===== config.mk =====
export PLATFORM = asap7
export DESIGN_NAME = mem_stage_sram_ctrl
export DESIGN_NICKNAME = d
export VERILOG_FILES = /design/src/rtl/mem_stage_sram_ctrl.sv
export SDC_FILE = /design/constraint.sdc
export NUM_CORES = 1
export LEC_CHECK = 0
export BUFFER_PORTS_ARGS = -buffer_cell BUFx3_ASAP7_75t_R
export CAP_MARGIN = 20
export CORE_ASPECT_RATIO = 1.75
export CORE_MARGIN = 2
export CORE_UTILIZATION = 35
export CORNER = BC
export CTS_CLUSTER_SIZE = 28
export DETAILED_ROUTE_END_ITERATION = 12
export MAX_ROUTING_LAYER = M5
export PLACE_DENSITY_LB_ADDON = 0.12
export SYNTH_ARGS = -nofsm -noshare
export SYNTH_HDL_FRONTEND = slang
export SYNTH_SLANG_ARGS = --single-unit

===== constraint.sdc =====
# times in ps, capacitances in fF
create_clock -name clk -period 475 [get_ports clk]
set_clock_uncertainty 10 [all_clocks]
set_input_delay 23.75 -clock clk [delete_from_list [all_inputs] [get_ports clk]]
set_output_delay 23.75 -clock clk [all_outputs]
set_load 1 [all_outputs]

===== src/rtl/mem_stage_sram_ctrl.sv =====
// MEM-stage controller: 32-bit loads/stores as two 16-bit phases on an async SRAM.
// Optional out-of-range trap enabled by defining SRAM_CTRL_RANGE_CHK_EN.
module mem_stage_sram_ctrl #(
    parameter int          WAIT_CYCLES = 2,
    parameter logic [31:0] BASE_ADDR   = 32'd1024,
    parameter int          SRAM_AW     = 18
) (
    input  logic               clk,
    input  logic               rst,
    input  logic               mem_read,
    input  logic               mem_write,
    input  logic [31:0]        address,
    input  logic [31:0]        wdata,
    output logic [31:0]        rdata,
    output logic               ready,
    output logic               err,
    output logic [SRAM_AW-1:0] sram_addr,
    output logic [15:0]        sram_wdata,
    input  logic [15:0]        sram_rdata,
    output logic               sram_we_n,
    output logic               sram_oe_n,
    output logic               sram_ce_n
);

    typedef enum logic [1:0] {IDLE, LO, HI, DONE} state_t;

    localparam logic [3:0] CNT_LAST = 4'(WAIT_CYCLES - 1);

    state_t             state, state_d;
    logic [3:0]         cnt, cnt_d;
    logic               op_wr, op_wr_d;
    logic [SRAM_AW-2:0] word, word_d;
    logic [15:0]        wdata_hi, wdata_hi_d;
    logic [31:0]        rdata_d;
    logic               err_d;
    logic [SRAM_AW-1:0] sram_addr_d;
    logic [15:0]        sram_wdata_d;
    logic               we_d, oe_d, ce_d;

    logic        req;
    logic        out_of_range;
    logic [31:0] phys;

    assign req  = mem_read | mem_write;
    assign phys = address - BASE_ADDR;

`ifdef SRAM_CTRL_RANGE_CHK_EN
    assign out_of_range = |phys[31:SRAM_AW+1];
    logic unused_phys;
    assign unused_phys = ^phys[1:0];
`else
    // Upper bits are dropped, so out-of-window addresses alias into the SRAM.
    assign out_of_range = 1'b0;
    logic unused_phys;
    assign unused_phys = ^{phys[31:SRAM_AW+1], phys[1:0]};
`endif

    always_comb begin
        state_d      = state;
        cnt_d        = cnt;
        op_wr_d      = op_wr;
        word_d       = word;
        wdata_hi_d   = wdata_hi;
        rdata_d      = rdata;
        err_d        = err;
        sram_addr_d  = sram_addr;
        sram_wdata_d = sram_wdata;
        we_d         = sram_we_n;
        oe_d         = sram_oe_n;
        ce_d         = sram_ce_n;
        ready        = 1'b0;
        case (state)
            IDLE: begin
                ready = ~req;
                if (req) begin
                    op_wr_d    = mem_write;
                    word_d     = phys[SRAM_AW:2];
                    wdata_hi_d = wdata[31:16];
                    cnt_d      = 4'd0;
                    err_d      = out_of_range;
                    if (out_of_range) begin
                        state_d = DONE;
                    end else begin
                        state_d      = LO;
                        sram_addr_d  = {phys[SRAM_AW:2], 1'b0};
                        sram_wdata_d = wdata[15:0];
                        ce_d         = 1'b0;
                        we_d         = ~mem_write;
                        oe_d         = mem_write;
                    end
                end
            end
            LO: begin
                cnt_d = cnt + 4'd1;
                if (cnt == CNT_LAST) begin
                    cnt_d = 4'd0;
                    if (!op_wr) rdata_d[15:0] = sram_rdata;
                    sram_addr_d  = {word, 1'b1};
                    sram_wdata_d = wdata_hi;
                    state_d      = HI;
                end
            end
            HI: begin
                cnt_d = cnt + 4'd1;
                if (cnt == CNT_LAST) begin
                    cnt_d = 4'd0;
                    if (!op_wr) rdata_d[31:16] = sram_rdata;
                    ce_d    = 1'b1;
                    we_d    = 1'b1;
                    oe_d    = 1'b1;
                    state_d = DONE;
                end
            end
            DONE: begin
                // Pipeline advances on this edge, so a held request is not re-accepted here.
                ready   = 1'b1;
                state_d = IDLE;
            end
            default: state_d = IDLE;
        endcase
    end

    always_ff @(posedge clk or posedge rst) begin
        if (rst) begin
            state      <= IDLE;
            cnt        <= 4'd0;
            op_wr      <= 1'b0;
            word       <= '0;
            wdata_hi   <= 16'd0;
            rdata      <= 32'd0;
            err        <= 1'b0;
            sram_addr  <= '0;
            sram_wdata <= 16'd0;
            sram_we_n  <= 1'b1;
            sram_oe_n  <= 1'b1;
            sram_ce_n  <= 1'b1;
        end else begin
            state      <= state_d;
            cnt        <= cnt_d;
            op_wr      <= op_wr_d;
            word       <= word_d;
            wdata_hi   <= wdata_hi_d;
            rdata      <= rdata_d;
            err        <= err_d;
            sram_addr  <= sram_addr_d;
            sram_wdata <= sram_wdata_d;
            sram_we_n  <= we_d;
            sram_oe_n  <= oe_d;
            sram_ce_n  <= ce_d;
        end
    end

endmodule


# Word level (Yosys, flattened, before mapping)
# Cells that the tools add are included.
[op_classes] n_bitwise=4 addsub=2 eq_ne=7 mux=21 reduce_logical=12
[op_table] op="$mux W18" count=2
[op_table] op="$pmux W18 S2" count=1
[op_table] op="$mux W16" count=2
[op_table] op="$pmux W16 S2" count=1
[op_table] op="$sub A19 B11 Y19 const B" count=1
[op_table] op="$reduce_and A3 Y1" count=5
[op_table] op="$mux W4" count=2
[op_table] op="$pmux W1 S2" count=4
[op_table] op="$pmux W2 S4" count=1
[op_table] op="$pmux W4 S2" count=1
[op_table] op="$mux W2" count=3
[op_table] op="$ne A2 B2 Y1 const B" count=3
[op_table] op="$reduce_bool A2 Y1" count=3
[op_table] op="$add A4 B1 Y4 const B" count=1
[op_table] op="$eq A2 B2 Y1 const B" count=2
[op_table] op="$eq A4 B1 Y1 const B" count=1
[op_table] op="$mux W1" count=4
[op_table] op="$reduce_and A2 Y1" count=2
[op_table] op="$not A1 Y1" count=3
[op_table] op="$eq A2 B1 Y1 const B" count=1
[op_table] op="$logic_not A2 Y1" count=1
[op_table] op="$reduce_or A2 Y1" count=1
[op_table] op="$or A1 B1 Y1" count=1
[word_totals] reg_bits=109 word_cells=58

# Logic depth before layout (Yosys ltp)
[logic_depth] word_depth=4 mapped_depth=7

# Least setup slack after synthesis
# OpenSTA, ideal clock, no wires.
[synth_path] kind="register to register" start="register state[0]" end="register rdata[10]" stages_incl_launch_ff=7 setup_time_ps=14.7 arrival_ps=170.5 setup_slack_ps=279.8 synth_period_minus_slack_ps=195.2 required_time_ps=450.3 path_cell_list="DFFASRHQNx1 -> INVx1 -> BUFx4f -> AND5x2 -> BUFx2 -> AO21x1 -> OA21x2"
[synth_via] elab_chain_len=2
[synth_rtl] item="from (decl)" line_no="29" text="state_t state, state_d;"
[synth_rtl] item="from (signal assigned)" line_no="138" text="state <= state_d;"
[synth_rtl] item="$eq A2 B1 Y1" line_no="72" text="case (state)"
[synth_rtl] item="$reduce_and A3 Y1 (no source line)"
[synth_rtl] item="to (signal assigned)" line_no="143" text="rdata <= rdata_d;"
[synth_rtl] item="to (decl)" line_no="14" text="output logic [31:0] rdata,"
# No other way between the ends.
# A chain may end at the register's enable or synchronous reset.

# Worst setup path after layout
[layout_path] start="register state[1]" end="register rdata[30]"
[layout_via] elab_chain_len=2
[layout_rtl] item="$eq A2 B2 Y1" line_no="72"
[layout_rtl] item="$reduce_and A3 Y1 (no source line)"
# No other way between the ends.

==> results.json <==
{
  "synth.most_common_cell": "DFFASRHQNx1_ASAP7_75t_R",
  "max_slew.worst_pin.slew_ps": 187,
  "die_w_microns": 15.4,
  "post-route-min-period_ps": 358,
  "post_synthesis_cell_area_sq_um": 79.5,
  "area_growth_syn_to_layout_pct": 43.0,
  "synth-seq-area-share": 0.520,
  "yosysWarningCount": 1,
  "placement_rows": 73,
  "global_route.overflow_total": 0,
  "cts_tree": "built",
  "critical_path.endpoint_type": "register",
  "initialDrtViolationCount": 139,
  "crit_arrival_ps": 397,
  "library_cell_with_the_largest_summed_area_after_synthesis": "DFFASRHQNx1_ASAP7_75t_R",
  "yosysUniqueCellTypes": 29,
  "floorplan.core_area_sq_um": 224,
  "diodes": 0,
  "post_drt_wl_per_cell_microns": 1.91,
  "fmax_mhz": 2790,
  "number_of_cells_produced_by_synthesis": 560,
  "postSynth.asyncResetShare": 1.00,
  "sequential_cell_area_sq_um": 41.3,
  "power_switching_uw": 770,
  "critical-path-max-stage-delay_ps": 87,
  "grt_first_pass_wirelength_mm": 3.36,
  "place.port_buffers": 138,
  "outcome": "finished clean",
  "effective_utilization_at_floorplan": 0.356,
  "grt_usage": 0.0915,
  "hold_buffers": 185,
  "ys.flop_type": "DFFASRHQNx1_ASAP7_75t_R",
  "design.die.area_sq_um": 369,
  "hpwl_mm": 1.45,
  "irDropWorstVdd_v": 0.00307,
  "cp_slowest_cell": "AND5x1_ASAP7_75t_R",
  "cp-start-kind": "register",
  "netlist_top_cells_count": "DFFASRHQNx1_ASAP7_75t_R (109), INVx1_ASAP7_75t_R (101), OA21x2_ASAP7_75t_R (76)",
  "die_height_microns": 23.9,
  "startpoint_of_the_most_critical_hold_path": "mem_write",
  "power.share.combinational": 0.557,
  "worst_slew_margin_rel": 0.416,
  "type_of_the_worst_min_delay_path": "input pin to register",
  "route.detailed.vias_per_inst": 5.90,
  "cp_cell_instances": "BUFx3 > INVx2 > AND5x1 > NAND2x1 > OA21x2 > BUFx2",
  "i_o_pin_cnt": 155,
  "rsz_0062_raised_after_global_routing": "false",
  "combined_area_of_the_multi_input_logic_cells_sq_um": 30.5,
  "cp_max_fo": 28,
  "synth_area_leaders": "DFFASRHQNx1_ASAP7_75t_R (52%), OA21x2_ASAP7_75t_R (9.8%), AO21x1_ASAP7_75t_R (6.7%)",
  "max_cap_viol_count": 0,
  "detail_route.wirelength.m2_microns": 754,
  "wire_length_on_m3_mm": 1.12,
  "netSwitchingFraction": 0.361,
  "cts-htree-levels": 3,
  "sequentialPowerShare": 0.336,
  "finalSetupViolCount": 0,
  "post-synth-top-area-fraction": 0.520,
  "insertion_delay_ps": 52,
  "clock_sink_count": 109,
  "placement.setup.worst_slack_ps": 127,
  "clk_root_buffer_cell": "BUFx4_ASAP7_75t_R",
  "reg2reg_depth": 6,
  "crit_path_launch": "state[1]",
  "fillers": 1216,
  "nNetsFinal": 1051,
  "synth_comb_area_leader": "compound AO/OA/AOI/OAI gates",
  "setup_slack_ps": 117,
  "ant_nets": 0,
  "synthXorXnorAreaFrac": 0.0141,
  "avgSynthCellArea_sq_um": 0.142,
  "wl_mm": 2.14,
  "worst_setup_hold_path_clk_slew_ps": 26,
  "dr_total_vias": 6594,
  "clock_tree.buffer_depth": 2,
  "postCtsSetupBuffers": 0,
  "cts_made_buffers": 9,
  "share_clk_of_total_power": 0.106,
  "place_congestion": 0.587,
  "postCtsResizedCells": 0,
  "post-route-period-util": 0.754,
  "hold_viol": 0,
  "detail_route.first_pass.iterations": 3,
  "worstSetupPathType": "register to register",
  "drcViolationCount": 0,
  "timing.critical_path.required_ps": 513,
  "min_delay_path_depth": 4,
  "m4_wirelength_microns": 184,
  "drv_slew": 0,
  "internal_power_uw": 1360,
  "synth_simple_gate_area_share": 0.131,
  "grt_pass1_vias": 6415,
  "synth_seq_cells": 109,
  "power.density_cell_area_mw_per_mm2": 18800,
  "synth-compound-area-share": 0.239,
  "critical_path.reg2reg.startpoint": "state[1]",
  "static-leakage-power_uw": 0.0553,
  "synthAdderAreaFrac": 0,
  "pin_count_of_the_biggest_net_entering_global_routing": 71,
  "fraction_of_layout_cells_with_a_size_suffix_above_1": 0.475,
  "setup_total_negative_slack_ps": 0
}
-- final timing paths --
check                                       to  slack (ps)
worst max-delay path                 rdata[30]         117
worst min register to register        word[13]          29
min in group asynchronous       sram_wdata[13]           8
max in group asynchronous            sram_we_n         335
worst min-delay path                 sram_oe_n           3
worst max register to register       rdata[30]         117
-- layout by cell type, fill, tap and decap left out, types with 6 or more instances in the layout --
cell                     count
OR3x1_ASAP7_75t_R           51
NAND2x1_ASAP7_75t_R         22
BUFx2_ASAP7_75t_R          185
XOR2x2_ASAP7_75t_R           6
DFFASRHQNx1_ASAP7_75t_R    109
OA21x2_ASAP7_75t_R          76
TIEHIx1_ASAP7_75t_R        109
OR2x2_ASAP7_75t_R            9
AND3x1_ASAP7_75t_R           6
AND2x2_ASAP7_75t_R          11
AO21x1_ASAP7_75t_R          61
OAI21x1_ASAP7_75t_R         24
BUFx4_ASAP7_75t_R            9
AOI21x1_ASAP7_75t_R         10
OA211x2_ASAP7_75t_R         10
INVx1_ASAP7_75t_R          100
BUFx3_ASAP7_75t_R          142
-- critical path, delay by kind of cell (launching register included) --
kind / cells / cell delay (ps)
AND/OR/NAND/NOR: 2 / 150
buffers and inverters: 3 / 91
flip-flops: 1 / 59
AO/OA/AOI/OAI: 1 / 33
-- metal layers --
layer | part of all wire | vias to the layer above | global-route usage
M6 | 0 | 0 | -
M7 | 0 | - | -
M1 | - | 2526 | -
M5 | 0.038 | 0 | 0.0235
M2 | 0.35 | 3644 | 0.140
M3 | 0.52 | 354 | 0.152
M4 | 0.086 | 70 | 0.0254
-- power groups by stage --
stage	Combinational [uW]	Sequential [uW]	Clock [uW]
after floorplan	860	703	0
after global placement	1090	727	0
after detailed placement	1100	729	0
after CTS	1200	718	231
after global routing	1250	728	241
final	1190	718	227
-- registers in the layout, indices dropped and copies added (netlist names) --
register,cells
sram_ce_n,1
sram_wdata,16
word,17
wdata_hi,16
op_wr,1
state,2
sram_addr,18
sram_oe_n,1
rdata,32
sram_we_n,1
cnt,4
-- metrics by stage --
stage               instance area (sq um)  total power [uW]  cells  utilization  hold WS (ps)
detailed placement                   98.1              1830    917        0.439          29.1
global route                          114              2220   1118        0.509         0.398
CTS                                   114              2150   1118        0.509          1.57
finish                                114              2130   1118        0.509          3.25
floorplan                            84.2              1560    668            -          18.2
global placement                     98.1              1820    917        0.439          28.8
-- cell families (layout without fill, tap and decap cells) --
kind of cell / count (synthesis) / count (layout)
compound gates: 185 / 185
xor+xnor: 7 / 7
buf+inv: 143 / 447
flops: 109 / 109
other cells: 2 / 110
simple gates: 114 / 114
-- area by class of cell --
cell class	instances	area share
clock buffer	13	0.0163
clock inverter	3	0.00231
inverter	102	0.0395
multi-input combinational	306	0.268
sequential	109	0.363
tap	146	0.0374
tie	110	0.0423
timing repair buffer	329	0.230
Note: power is estimated with default switching activity, not from simulation.
